[src/rtl/alu_pkg.sv]
// Shared ALU definitions: divider FSM states, default width, flag indices.
// Flag indices follow the {N,Z,C,V} ordering used by the main ALU.
package alu_pkg;

  localparam int WIDTH_DEF = 32;

  localparam int FLAG_N = 3;
  localparam int FLAG_Z = 2;
  localparam int FLAG_C = 1;
  localparam int FLAG_V = 0;

  typedef enum logic [1:0] {
    IDLE,
    CALC,
    FIN,
    DONE
  } div_state_e;

endpackage

[src/rtl/div_step.sv]
// One restoring-division step: shift the next dividend bit into the
// partial remainder and subtract the divisor when it fits.
module div_step #(
  parameter int WIDTH = 32
) (
  input  logic [WIDTH-1:0] rem,
  input  logic [WIDTH-1:0] quo,
  input  logic [WIDTH-1:0] dvs,
  output logic [WIDTH-1:0] rem_nx,
  output logic [WIDTH-1:0] quo_nx
);

  logic [WIDTH:0] shl;
  logic [WIDTH:0] diff;
  logic           fits;

  assign shl  = {rem, quo[WIDTH-1]};
  assign diff = shl - {1'b0, dvs};
  // rem < dvs keeps shl - dvs below 2^WIDTH, so the top bit is a clean borrow
  assign fits = ~diff[WIDTH];

  assign rem_nx = fits ? diff[WIDTH-1:0] : shl[WIDTH-1:0];
  assign quo_nx = {quo[WIDTH-2:0], fits};

endmodule

[src/rtl/alu_div.sv]
// Iterative restoring divider for UDIV/SDIV with a Start/Busy/Done handshake.
// Produces quotient, remainder and {N,Z,C,V} flags, all registered.
module alu_div
  import alu_pkg::*;
#(
  parameter int WIDTH = WIDTH_DEF
) (
  input  logic             clk,
  input  logic             reset,
  input  logic             Start,
  input  logic             Signed,
  input  logic [WIDTH-1:0] A,
  input  logic [WIDTH-1:0] B,
  output logic             Busy,
  output logic             Done,
  output logic [WIDTH-1:0] Quotient,
  output logic [WIDTH-1:0] Remainder,
  output logic [3:0]       ALUFlags,
  output logic             DivByZero
);

  localparam int CW = $clog2(WIDTH);
  localparam logic [WIDTH-1:0] MIN = {1'b1, {(WIDTH-1){1'b0}}};

  div_state_e state;
  div_state_e state_nx;

  logic [CW-1:0]    cnt;
  logic [WIDTH-1:0] rem_q;
  logic [WIDTH-1:0] quo_q;
  logic [WIDTH-1:0] dvs_q;
  logic [WIDTH-1:0] a_q;
  logic             q_neg;
  logic             r_neg;
  logic             ovf;
  logic             dz;

  logic [WIDTH-1:0] rem_nx;
  logic [WIDTH-1:0] quo_nx;
  logic [WIDTH-1:0] a_mag;
  logic [WIDTH-1:0] b_mag;
  logic [WIDTH-1:0] q_fix;
  logic [WIDTH-1:0] r_fix;
  logic [3:0]       flags_fin;

  logic accept;
  logic calc;
  logic fin;
  logic dz_fire;

  assign a_mag = (Signed && A[WIDTH-1]) ? -A : A;
  assign b_mag = (Signed && B[WIDTH-1]) ? -B : B;

  div_step #(
    .WIDTH(WIDTH)
  ) u_step (
    .rem    (rem_q),
    .quo    (quo_q),
    .dvs    (dvs_q),
    .rem_nx (rem_nx),
    .quo_nx (quo_nx)
  );

  always_ff @(posedge clk or posedge reset) begin
    if (reset) begin
      state <= IDLE;
    end else begin
      state <= state_nx;
    end
  end

  always_comb begin
    state_nx = state;
    unique case (state)
      IDLE, DONE: begin
        if (Start) begin
          state_nx = (B == '0) ? DONE : CALC;
        end else begin
          state_nx = IDLE;
        end
      end
      CALC: begin
        if (cnt == '0) begin
          state_nx = FIN;
        end
      end
      FIN: state_nx = DONE;
      default: state_nx = IDLE;
    endcase
  end

  always_comb begin
    Busy    = 1'b0;
    accept  = 1'b0;
    calc    = 1'b0;
    fin     = 1'b0;
    dz_fire = 1'b0;
    unique case (state)
      IDLE: accept = Start;
      CALC: begin
        Busy = 1'b1;
        calc = 1'b1;
      end
      FIN: fin = 1'b1;
      DONE: begin
        accept  = Start;
        dz_fire = dz;
      end
      default: ;
    endcase
  end

  // Dividend magnitude seeds the quotient register and shifts out MSB-first
  always_ff @(posedge clk or posedge reset) begin
    if (reset) begin
      cnt   <= '0;
      rem_q <= '0;
      quo_q <= '0;
      dvs_q <= '0;
      a_q   <= '0;
      q_neg <= 1'b0;
      r_neg <= 1'b0;
      ovf   <= 1'b0;
      dz    <= 1'b0;
    end else if (accept) begin
      cnt   <= CW'(WIDTH-1);
      rem_q <= '0;
      quo_q <= a_mag;
      dvs_q <= b_mag;
      a_q   <= A;
      q_neg <= Signed & (A[WIDTH-1] ^ B[WIDTH-1]);
      r_neg <= Signed & A[WIDTH-1];
      ovf   <= Signed && (A == MIN) && (B == '1);
      dz    <= (B == '0);
    end else if (calc) begin
      cnt   <= cnt - CW'(1);
      rem_q <= rem_nx;
      quo_q <= quo_nx;
    end
  end

  assign q_fix = q_neg ? -quo_q : quo_q;
  assign r_fix = r_neg ? -rem_q : rem_q;

  always_comb begin
    flags_fin         = '0;
    flags_fin[FLAG_N] = q_fix[WIDTH-1];
    flags_fin[FLAG_Z] = (q_fix == '0);
    flags_fin[FLAG_C] = 1'b0;
    flags_fin[FLAG_V] = ovf;
  end

  always_ff @(posedge clk or posedge reset) begin
    if (reset) begin
      Done      <= 1'b0;
      Quotient  <= '0;
      Remainder <= '0;
      ALUFlags  <= 4'b0100;
      DivByZero <= 1'b0;
    end else begin
      Done <= 1'b0;
      if (fin) begin
        Done      <= 1'b1;
        Quotient  <= q_fix;
        Remainder <= r_fix;
        ALUFlags  <= flags_fin;
        DivByZero <= 1'b0;
      end else if (dz_fire) begin
        Done      <= 1'b1;
        Quotient  <= '0;
        Remainder <= a_q;
        ALUFlags  <= 4'b0100;
        DivByZero <= 1'b1;
      end
    end
  end

endmodule

[config.mk]
export PLATFORM = asap7
export DESIGN_NAME = alu_div
export DESIGN_NICKNAME = d
export VERILOG_FILES = /design/src/rtl/alu_pkg.sv /design/src/rtl/div_step.sv /design/src/rtl/alu_div.sv
export SDC_FILE = /design/constraint.sdc
export NUM_CORES = 1
export LEC_CHECK = 0
export BUFFER_PORTS_ARGS = -buffer_cell BUFx2_ASAP7_75t_R
export CAP_MARGIN = 30
export CORE_ASPECT_RATIO = 0.75
export CORE_MARGIN = 1
export CORE_UTILIZATION = 42
export CORNER = BC
export DETAILED_ROUTE_END_ITERATION = 7
export HOLD_SLACK_MARGIN = 12.0
export PLACE_DENSITY = 0.66
export SYNTH_ARGS = -nofsm -noshare
export SYNTH_HDL_FRONTEND = slang
export SYNTH_SLANG_ARGS = --single-unit
[constraint.sdc]
# times in ps, capacitances in fF
create_clock -name clk -period 1500 [get_ports clk]
set_input_delay 150 -clock clk [delete_from_list [all_inputs] [get_ports clk]]
set_output_delay 150 -clock clk [all_outputs]
set_load 1 [all_outputs]
# Word level (Yosys, flattened, before mapping)
# Index checks and enable logic that the tools add are counted.
# totals
output_inout_bits	71
register_bits	209
# op_classes
mux	29
n_reduce_logical	11
addsub	6
bitwise	4
n_eq_ne	6
# op_table
cell	n
$mux W32	13
$neg A32 Y32	4
$eq A32 B32 Y1 const B	2
$logic_not A32 Y1	2
$sub A33 B32 Y33	1
$mux W5	2
$mux W1	8
$mux W4	2
$mux W2	3
$pmux W2 S3	1
$logic_not A5 Y1	1
$sub A5 B1 Y5 const B	1
$eq A2 B2 Y1 const B	2
$logic_and A1 B1 Y1	4
$reduce_bool A2 Y1	2
$and A1 B1 Y1	2
$eq A2 B1 Y1 const B	1
$logic_not A2 Y1	1
$ne A2 B2 Y1 const B	1
$reduce_or A2 Y1	1
$not A1 Y1	1
$xor A1 B1 Y1	1

# Logic depth before layout (Yosys ltp)
# Gate-level depths: netlist of the first run.
# logic_depth
depth_word	4
mapped_depth	14

# Cells and area by module
# A second synthesis of the first run with hierarchy kept.
# unflattened
cells_unflattened	1799
area_unflattened_um2	235.263
# modules_own_cells
mod	area_each_um2	cells_per_inst	n_inst
alu_div	182.760	1311	1
div_step	52.503	488	1

# Least setup slack after synthesis of the first run
# Ideal clock, no wire load.
# synth_timing
path_type	input to register
from	input A[4]
to	register quo_q[31]
cell_stages	10
arrival_time_ps	429.3
required_time_ps	1485.5
n_path_buf	0
slack_ps	1056.1
path_cell_list	OR5x1 OR5x1 OR5x1 OR4x1 OR3x1 OR2x2 OR4x1 AO21x1 OA211x2 INVx2
# synth_between
elab_chain_len	3
# synth_lines
element	line_no	source
start: declaration	alu_div.sv:12	input logic [WIDTH-1:0] A,
$neg A32 Y32	alu_div.sv:51	assign a_mag = (Signed && A[WIDTH-1]) ? -A : A;
$mux W32	alu_div.sv:51	
$mux W32	alu_div.sv:125	end else if (accept) begin
end signal: assignment	alu_div.sv:128	quo_q <= a_mag;
end signal: assignment	alu_div.sv:138	quo_q <= quo_nx;
end: declaration	alu_div.sv:30	logic [WIDTH-1:0] quo_q;
# Every way passes these cells.
# A chain may end at the register's enable or synchronous reset.

# Final worst setup path of the first run
# layout_timing
from	register state[1]
to	register quo_q[30]
# layout_between
elab_chain_len	4
elab_cells_between_ends	8
# layout_lines
element	line_no	source
start: declaration	alu_div.sv:25	div_state_e state;
start signal: assignment	alu_div.sv:68	state <= state_nx;
$eq A2 B2 Y1 / $logic_not A2 Y1 (equally long branches)	alu_div.sv:98	unique case (state)
$reduce_or A2 Y1 (no source line)	n/a	
$mux W1	alu_div.sv:98	
$mux W32 / $reduce_bool A2 Y1 (equally long branches)	n/a	
# Several ways; a longest one is shown, not always the timed one.

==> results of run 1 <==
==> Yosys cell counts <==
master,n
DFFASRHQNx1,207
AO31x2,3
OAI21x1,22
OR3x1,44
NOR2x1,21
AOI221x1,1
AO221x1,12
AND4x2,2
XNOR2x2,120
AOI21x1,16
AND5x1,11
OA211x2,45
BUFx2,102
OAI22x1,22
NOR3x1,1
AND2x2,73
OA21x2,98
MAJx2,13
TIEHIx1,1
BUFx3,1
FAx1,1
AO21x1,173
XOR2x2,45
TIELOx1,1
AND3x1,50
AND4x1,31
OR5x1,5
NAND2x1,108
OR4x1,9
INVx2,1
OA22x2,2
NAND3x1,21
INVx1,160
AO211x2,1
OR2x2,47
OA31x2,8
AO22x1,11
AO32x1,66
AOI22x1,11
AOI211x1,7
==> stage by stage <==
stage / hold WS [ps] / utilization (%)
2_1_floorplan: 37.3 / -
3_5_place_dp: 38.9 / 46.2
4_1_cts: 39.1 / 47.1
3_3_place_gp: 38.6 / 46.0
5_1_grt: 40.2 / 47.1
6_report: 39.0 / 47.1
==> layout make-up <==
class	instances	area, um^2	share of cell area (%)
tie cells	208	9.10	3.80
multi-input cells	1100	123	51.4
well taps	181	5.28	2.20
inverters	161	7.09	2.96
clock inverters	4	0.379	0.158
clock buffers	18	4.52	1.89
repair buffers	148	11.6	4.85
flip-flops and latches	207	78.5	32.8
==> worst paths after layout <==
path | to | slack [ps]
setup / recovery | quo_q[30] | 1010
hold / removal | Quotient[28] | 39
setup reg to reg | quo_q[30] | 1010
hold reg to reg | Quotient[28] | 39
max in group asynchronous | ALUFlags[2] | 1201
min in group asynchronous | Quotient[4] | 102
==> cells by family after synthesis <==
family          Yosys count  synth area share, %
simple gates            423                 18.4
fa+ha+maj                14                0.884
flops                   207                 36.3
other cells               2               0.0405
xor+xnor                165                 12.2
buf+inv                 264                 6.75
compound gates          498                 25.4
==> flip-flops by register name, indices dropped and copies added (netlist names) <==
signal	cells
dz	1
q_neg	1
a_q	32
r_neg	1
Done	1
ALUFlags	3
DivByZero	1
state	2
cnt	5
quo_q	32
Remainder	32
Quotient	31
ovf	1
rem_q	32
dvs_q	32
==> layout by cell type, fill, tap and decap left out, types with 47 or more instances in the layout <==
cell,count
AND2x2,73
AND3x1,49
AO21x1,173
AO32x1,66
BUFx2,139
DFFASRHQNx1,207
INVx1,159
NAND2x1,108
OA21x2,98
OR2x2,47
TIEHIx1,207
XNOR2x2,120
==> where the power goes <==
part / switching [uW] / total (uW) / internal, uW
registers: 134 / 490 / 356
clock network: 76.9 / 162 / 85.3
logic: 459 / 1000 / 545
==> routing by layer <==
layer	track usage (%)	wire length [um]
M7	0	0
M6	0	13
M5	1.80	141
M4	2.16	615
M3	18.7	2380
M2	27.6	2150
==> metrics.md, run 1 <==
| Metric | Value |
|---|---|
| Site row count | 72 |
| Max cap viols | 0 |
| Synth area leader | DFFASRHQNx1 |
| Vias in the first global route | 14000 |
| Total wire length | 5300 um |
| Total GRT Usage | 10.2% |
| GP Congestion | 0.589 |
| First-pass GRT wire length | 7940 um |
| Drt wl/cell | 2.61 um |
| Worst EP required | 1547 ps |
| Via Count | 16400 |
| Setup WS pre-CTS | 1022 ps |
| Fmax | 2040 MHz |
| Type of origin of the critical path | flop |
| Yosys warns | 1 |
| Worst R2R Path Depth | 9 |
| Least-Margin Pin Slew | 328 ps |
| Final Max Tran Viols | 19 |
| Worst setup path startpoint | state[1] |
| Largest stage delay, worst path | 76 ps |
| Total power | 1660 uW |
| Delay-heaviest family, CP | simple AND/OR/NAND/NOR gates |
| DRT antenna net count | 0 |
| HP Class | flop to flop |
| Pin count of the biggest net entering global routing | 102 |
| H-tree lvl count | 1 |
| Pleak | 0.129 uW |
| Placement Cell Area | 235 um^2 |
| DRC | 0 |
| Worst setup EP type | flop |
| Hold path depth | 1 |
| CTS clk-pin slew, worst paths | 16 ps |
| Worst-Skew Late Latency | 65 ps |
| Netlist cell types | 40 |
| Postcts setup bufs | 0 |
| FILL cells | 2629 |
| Grt total ovfl | 0 |
| Num Clock Sinks | 207 |
| Syn Area/Cell | 0.137 um^2 |
| Synth top area share | 36.3% |
| Root buffer cell | BUFx8 |
| Crit-path most repeated cell | AO21x1 |
| Finish-stage setup viols | 0 |
| Number of nets in the layout | 1908 |
| Post-CTS resize count | 0 |
| Synth-to-Final Area Change | 10.8% |
| # IOs | 139 |
| Core area | 508 um^2 |
| # diodes | 0 |
| CP Depth | 9 |
| CTS tree | done |
| Peak supply drop | 2470 uV |
| Fin cells | 2027 |
| Fin Setup TNS | 0 ps |
| Min Tclk post-route | 490 ps |
| Clock tree buffer depth | 3 |
| Dominant cells by area after synthesis | DFFASRHQNx1 36%, XNOR2x2 8.9%, AO21x1 7.0% |
| Die ar. | 610 um^2 |
| Total CTS buffers | 13 |
| RSZ-0062 raised after global routing | false |
| Seq/Total Area, Yosys | 36.3% |
| Final worst slack | 1010 ps |
| Power Density | 6920 mW/mm^2 |
| Die outline width | 28.2 um |
| Mapped cell area | 216 um^2 |
| Period utilization | 32.7% |
| Hpwl dp | 3950 um |
| Final Hold Vio Count | 0 |
| Worst-path fanout max | 52 |
| Starting Density | 42.5% |
| Setup CP Type | flop to flop |
| Crit path buffers/inverters | 3 |
| Status | complete, but fails checks |
| Dpl cells | 2005 |
| Seq cells post-synth | 207 |
| Crit-path cells | INVx1 -> AND2x2 -> OR3x4 -> BUFx3 -> BUFx16f -> AO21x1 -> AO21x1 -> XOR2x2 -> AO21x1 |
| Reg2Reg Launch Point | state[1] |
| Router iterations before antenna repair | 6 |
| IO buf count | 137 |
| CP max stage cell | OR3x4 |
| Slew HR | -2.44% |
| Failing checks | slew limit |
| Fin Clk Skew | 7.92 ps |
| Final instance area | 240 um^2 |
| Share of cells above drive strength 1 | 34.2% |
| WP data arrival | 537 ps |
| DR vias/cell | 8.07 |
| Worst Hold Launch | Quotient[28] |
| CTS Hold Bufs | 0 |
| Synth Instances | 1573 |
| Iteration-0 DRC Markers | 523 |
| Die Height | 21.6 um |
(Power assumes the default switching activity.)
==> run 2, diff against run 1 <==
Clock period 1500 ps to 480 ps, I/O delays scaled along.
==> metrics.md, run 2 (synthesis gave the netlist of run 1 again) <==
| Metric | Value |
|---|---|
| Die Height | 21.6 um |
| # IOs | 139 |
| Largest stage delay, worst path | 61 ps |
| Router iterations before antenna repair | 4 |
| Worst-path fanout max | 27 |
| Reg2Reg Launch Point | rem_q[0] |
| Final Max Tran Viols | 0 |
| Status | finished clean |
| Die ar. | 610 um^2 |
| Die outline width | 28.2 um |
| Root buffer cell | BUFx8 |
| Core area | 508 um^2 |
| Drt wl/cell | 2.60 um |
| Grt total ovfl | 0 |
| Finish-stage setup viols | 0 |
| First-pass GRT wire length | 8100 um |
| Hpwl dp | 3990 um |
| WP data arrival | 497 ps |
| Least-Margin Pin Slew | 216 ps |
| # diodes | 0 |
| Crit path buffers/inverters | 3 |
| Fmax | 2270 MHz |
| Total wire length | 5400 um |
| Starting Density | 42.5% |
| Pin count of the biggest net entering global routing | 89 |
| CP max stage cell | INVx1 |
| Share of cells above drive strength 1 | 35.8% |
| H-tree lvl count | 1 |
| Post-CTS resize count | 0 |
| Vias in the first global route | 14400 |
| Type of origin of the critical path | flop |
| Iteration-0 DRC Markers | 482 |
| Pleak | 0.130 uW |
| Peak supply drop | 5430 uV |
| CTS Hold Bufs | 33 |
| IO buf count | 137 |
| Via Count | 16700 |
| Total CTS buffers | 13 |
| HP Class | input port to asynchronous set/reset pin |
| Synth-to-Final Area Change | 12.3% |
| Clock tree buffer depth | 3 |
| Slew HR | 32.4% |
| DRT antenna net count | 0 |
| Delay-heaviest family, CP | compound AO/OA/AOI/OAI gates |
| Total power | 5200 uW |
| R2r endpoint | rem_q[18] |
| Worst setup EP type | flop |
| Worst-Skew Late Latency | 65 ps |
| DRC | 0 |
| DR vias/cell | 8.05 |
| Worst R2R Path Depth | 12 |
| Setup CP Type | flop to flop |
| Period utilization | 91.7% |
| Site row count | 72 |
| RSZ-0062 raised after global routing | false |
| Max cap viols | 0 |
| Crit-path cells | INVx1 -> FAx1 -> INVx1 -> OA211x2 -> OA31x2 -> AO21x1 -> AO21x1 -> AO221x1 -> XNOR2x2 -> INVx1 -> AO32x1 -> AO21x1 |
| Fin Setup TNS | 0 ps |
| Number of nets in the layout | 1954 |
| Most frequent cells in the layout | 207 x DFFASRHQNx1, 207 x TIEHIx1, 175 x BUFx2 |
| CTS clk-pin slew, worst paths | 16 ps |
| Power Density | 21400 mW/mm^2 |
| Total GRT Usage | 10.4% |
| Num Clock Sinks | 207 |
| R2R Setup Slk | 40 ps |
| GP Congestion | 0.575 |
| CTS tree | done |
| Fin Clk Skew | 7.70 ps |
| Final Hold Vio Count | 0 |
| Worst EP required | 537 ps |
| Min Tclk post-route | 440 ps |
| Postcts setup bufs | 0 |
## run 2: cell types whose count changed in the layout (fill, tap and decap cells not counted)
cell / previous run / this run
BUFx16f: 12 / 10
BUFx2: 139 / 175
BUFx3: 7 / 18
BUFx6f: 1 / 2
INVx3: 3 / 1
INVx5: 0 / 2
## run 2: worst max path at each step
stage | start | to | slack, ps | depth (start not counted)
6_report | rem_q[0] | rem_q[18] | 40 | 12
5_1_grt | rem_q[0] | rem_q[19] | 25 | 12
4_1_cts | rem_q[0] | rem_q[18] | 52 | 12
3_5_place_dp | rem_q[0] | rem_q[18] | 55 | 12
3_3_place_gp | rem_q[0] | rem_q[19] | 58 | 12
2_1_floorplan | A[4] | quo_q[31] | 138 | 10
## run 2: power by group
part | internal, uW | leakage [uW] | switching [uW]
Clock | 279 | 0.00494 | 248
Sequential | 1110 | 0.0242 | 417
Combinational | 1710 | 0.101 | 1440
## run 2: worst min-delay path: cells and delay by family
family / cells / cell delay (ps)
buf+inv: 4 / 55
## run 2: per-stage QoR
stage	utilization, %	setup slack, ps	hold slack, ps	area (um^2)	cells
floorplan	-	138	37.3	225	1779
global placement	46.2	58.5	38.7	235	2014
detailed placement	46.2	54.7	39.1	235	2014
CTS	47.7	51.7	12.4	242	2069
global route	47.8	24.8	12.8	243	2073
finish	47.8	39.7	13.2	243	2073
## run 2: layer usage
layer	share of wire, %	global-route usage (%)	vias to the layer above	routed length (um)
M7	0	0	-	0
M6	0	0	0	0
M5	2.3	1.62	0	125
M4	12	2.42	126	649
M3	45	19.6	1228	2450
M2	40	27.3	9426	2170
M1	-	-	5899	-
## run 2: area by class of cell
| class | count | area, um^2 |
|---|---|---|
| flip-flops and latches | 207 | 78.5 |
| tie cells | 208 | 9.10 |
| repair buffers | 194 | 14.6 |
| fillers | 2604 | 265 |
| clock buffers | 18 | 4.68 |
| clock inverters | 4 | 0.423 |
| multi-input cells | 1100 | 123 |
| well taps | 181 | 5.28 |
| inverters | 161 | 7.10 |
==> run 3, diff against run 2 <==
Settings changed: ABC_AREA from default to 1.
==> metrics.md, run 3 <==
| Metric | Value |
|---|---|
| Seq cells post-synth | 207 |
| Synth Flop Type | DFFASRHQNx1 |
| Crit path buffers/inverters | 2 |
| Pin count of the biggest net entering global routing | 95 |
| Num Clock Sinks | 207 |
| Total wire length | 6130 um |
| IO buf count | 137 |
| Most frequent cells in the layout | 295 x INVx1, 207 x DFFASRHQNx1, 207 x TIEHIx1 |
| DRC | 0 |
| Via Count | 18500 |
| Peak supply drop | 8540 uV |
| Period utilization | 77.9% |
| Setup WS pre-CTS | 115 ps |
| Total GRT Usage | 10.6% |
| Type of origin of the critical path | flop |
| Site row count | 76 |
| HP Class | input port to flop |
| Fin Clk Skew | 7.09 ps |
| Final Hold Vio Count | 0 |
| H-tree lvl count | 1 |
| Synth top area share | 32.2% |
| Netlist cell types | 42 |
| First-pass GRT wire length | 9310 um |
| Pleak | 0.142 uW |
| CTS tree | done |
| Finish-stage setup viols | 0 |
| M2 Use GR | 27.8% |
| Total CTS buffers | 14 |
| CP max stage cell | XOR2x2 |
| Post-synth ARST share | 100% |
| Dominant cells by area after synthesis | DFFASRHQNx1 32%, OAI21x1 7.9%, NAND2x1 7.1% |
| Grt total ovfl | 0 |
| Delay-heaviest family, CP | XOR/XNOR gates |
| Worst-Skew Late Latency | 66 ps |
| Iteration-0 DRC Markers | 335 |
| Share of cells above drive strength 1 | 23.4% |
| Synth area leader | DFFASRHQNx1 |
| Slew HR | 8.48% |
| Syn Area/Cell | 0.125 um^2 |
| Yosys warns | 1 |
| M4 global-route usage | 3.15% |
| Least-Margin Pin Slew | 293 ps |
| RSZ-0062 raised after global routing | false |
| Largest stage delay, worst path | 74 ps |
| Seq/Total Area, Yosys | 32.2% |
| Fin Setup TNS | 0 ps |
| Post-synth top cells | 298 x INVx1, 207 x DFFASRHQNx1, 198 x NAND2x1 |
| Router iterations before antenna repair | 4 |
| DRT antenna net count | 0 |
| Power Density | 24600 mW/mm^2 |
| Most frequent cell after synthesis | INVx1 |
| Worst-path fanout max | 31 |
| Max cap viols | 0 |
| Hpwl dp | 4780 um |
| Status | finished clean |
| GP Congestion | 0.600 |
| Root buffer cell | BUFx8 |
| Final worst slack | 106 ps |
| Number of nets in the layout | 2339 |
| Die Height | 22.8 um |
| Min Hold Slack | 13.1 ps |
| Min Tclk post-route | 374 ps |
| Most common library cell in the layout ignoring fill and taps | INVx1 |
| Die outline width | 29.8 um |
| Drt wl/cell | 2.49 um |
| Clock tree buffer depth | 3 |
| Setup CP Type | flop to flop |
| WP data arrival | 420 ps |
| Synth-to-Final Area Change | 11.4% |
| # IOs | 139 |
| Busiest grt layer | M2 |
| DR vias/cell | 7.48 |
| Starting Density | 42.7% |
| Mapped cell area | 243 um^2 |
| Worst EP required | 527 ps |
| Final Max Tran Viols | 0 |
| Fmax | 2680 MHz |
| Synth Instances | 1953 |
| # diodes | 0 |
| Die ar. | 681 um^2 |
| CTS clk-pin slew, worst paths | 15 ps |
| M3 global-route usage | 19.9% |
| Core area | 570 um^2 |
| Crit-path cells | INVx1 -> FAx1 -> INVx1 -> NAND3x1 -> AOI21x1 -> NAND2x1 -> AOI21x1 -> OAI21x1 -> NAND2x1 -> XOR2x2 -> NOR2x1 -> OAI21x1 |
| Worst setup EP type | flop |
| Vias in the first global route | 16600 |
run 3: changes by cell type after synthesis, moves of 74 or more:
cell and change:
AOI21x1 +74, OAI21x1 +143, INVx1 +138, NOR2x1 +176, XNOR2x2 -77, NAND2x1 +90
run 3: worst paths after layout:
path	start	end	slack, ps	cells after the start
max	rem_q[0]	rem_q[28]	106	12
min	B[20]	dvs_q[20]	13	4
max reg2reg	rem_q[0]	rem_q[28]	106	12
min reg2reg	Quotient[21]	Quotient[21]	40	1
max in group asynchronous	reset	dvs_q[16]	336	5
min in group asynchronous	reset	Done	16	4
run 3: cells by family after synthesis:
family | count (synthesis) | synth area share [%]
AO/OA/AOI/OAI | 565 | 25.1
AND/OR/NAND/NOR | 636 | 24.6
buffers and inverters | 397 | 8.54
XOR/XNOR | 134 | 8.84
other | 2 | 0.0360
adder cells (fa/ha/maj) | 12 | 0.677
flip-flops | 207 | 32.2
run 3: layout make-up:
cell class                 count  area, um^2
fill                        3015         298
clock buffer                  20        5.22
sequential                   207        78.5
timing repair buffer         186        14.3
tie                          208        9.10
multi-input combinational   1347         144
inverter                     306        13.6
tap                          191        5.57
clock inverter                 2       0.729
run 3: repair_timing:
item                       in CTS  in global routing
hold buffers                   33                  0
setup endpoints to repair       0                  0
hold endpoints to repair       45                  0
setup buffers                   0                  0
gates resized for setup         0                  0
run 3: power breakdown:
group / total [uW] / internal (uW) / switching, uW
sequential: 1520 / 1110 / 406
combinational: 4600 / 2060 / 2540
clock: 565 / 309 / 256
total: 6680 / 3480 / 3200
run 3: per-stage QoR:
step	instance area [um^2]	util, %	total power [uW]	instances
after detailed placement	263	46.1	6080	2412
after floorplan	252	-	5560	2159
final	271	47.6	6680	2467
after global routing	271	47.6	6920	2467
after global placement	262	46.1	6040	2411
after CTS	271	47.6	6650	2467
run 3: worst reg2reg max path, delay by kind of cell (launching register included):
kind / cells / stage delay, ps
AOI/OAI and AO/OA: 4 / 61
xor gates and xnor gates: 1 / 74
adders and majority gates: 1 / 35
buffers and inverters: 2 / 44
DFF: 1 / 54
and+or+nand+nor: 4 / 87
run 3: routing by layer:
layer	up-vias	routed length, um
M7	-	0
M3	1229	2770
M6	0	0
M2	10400	2490
M1	6737	-
M4	110	761
M5	2	107
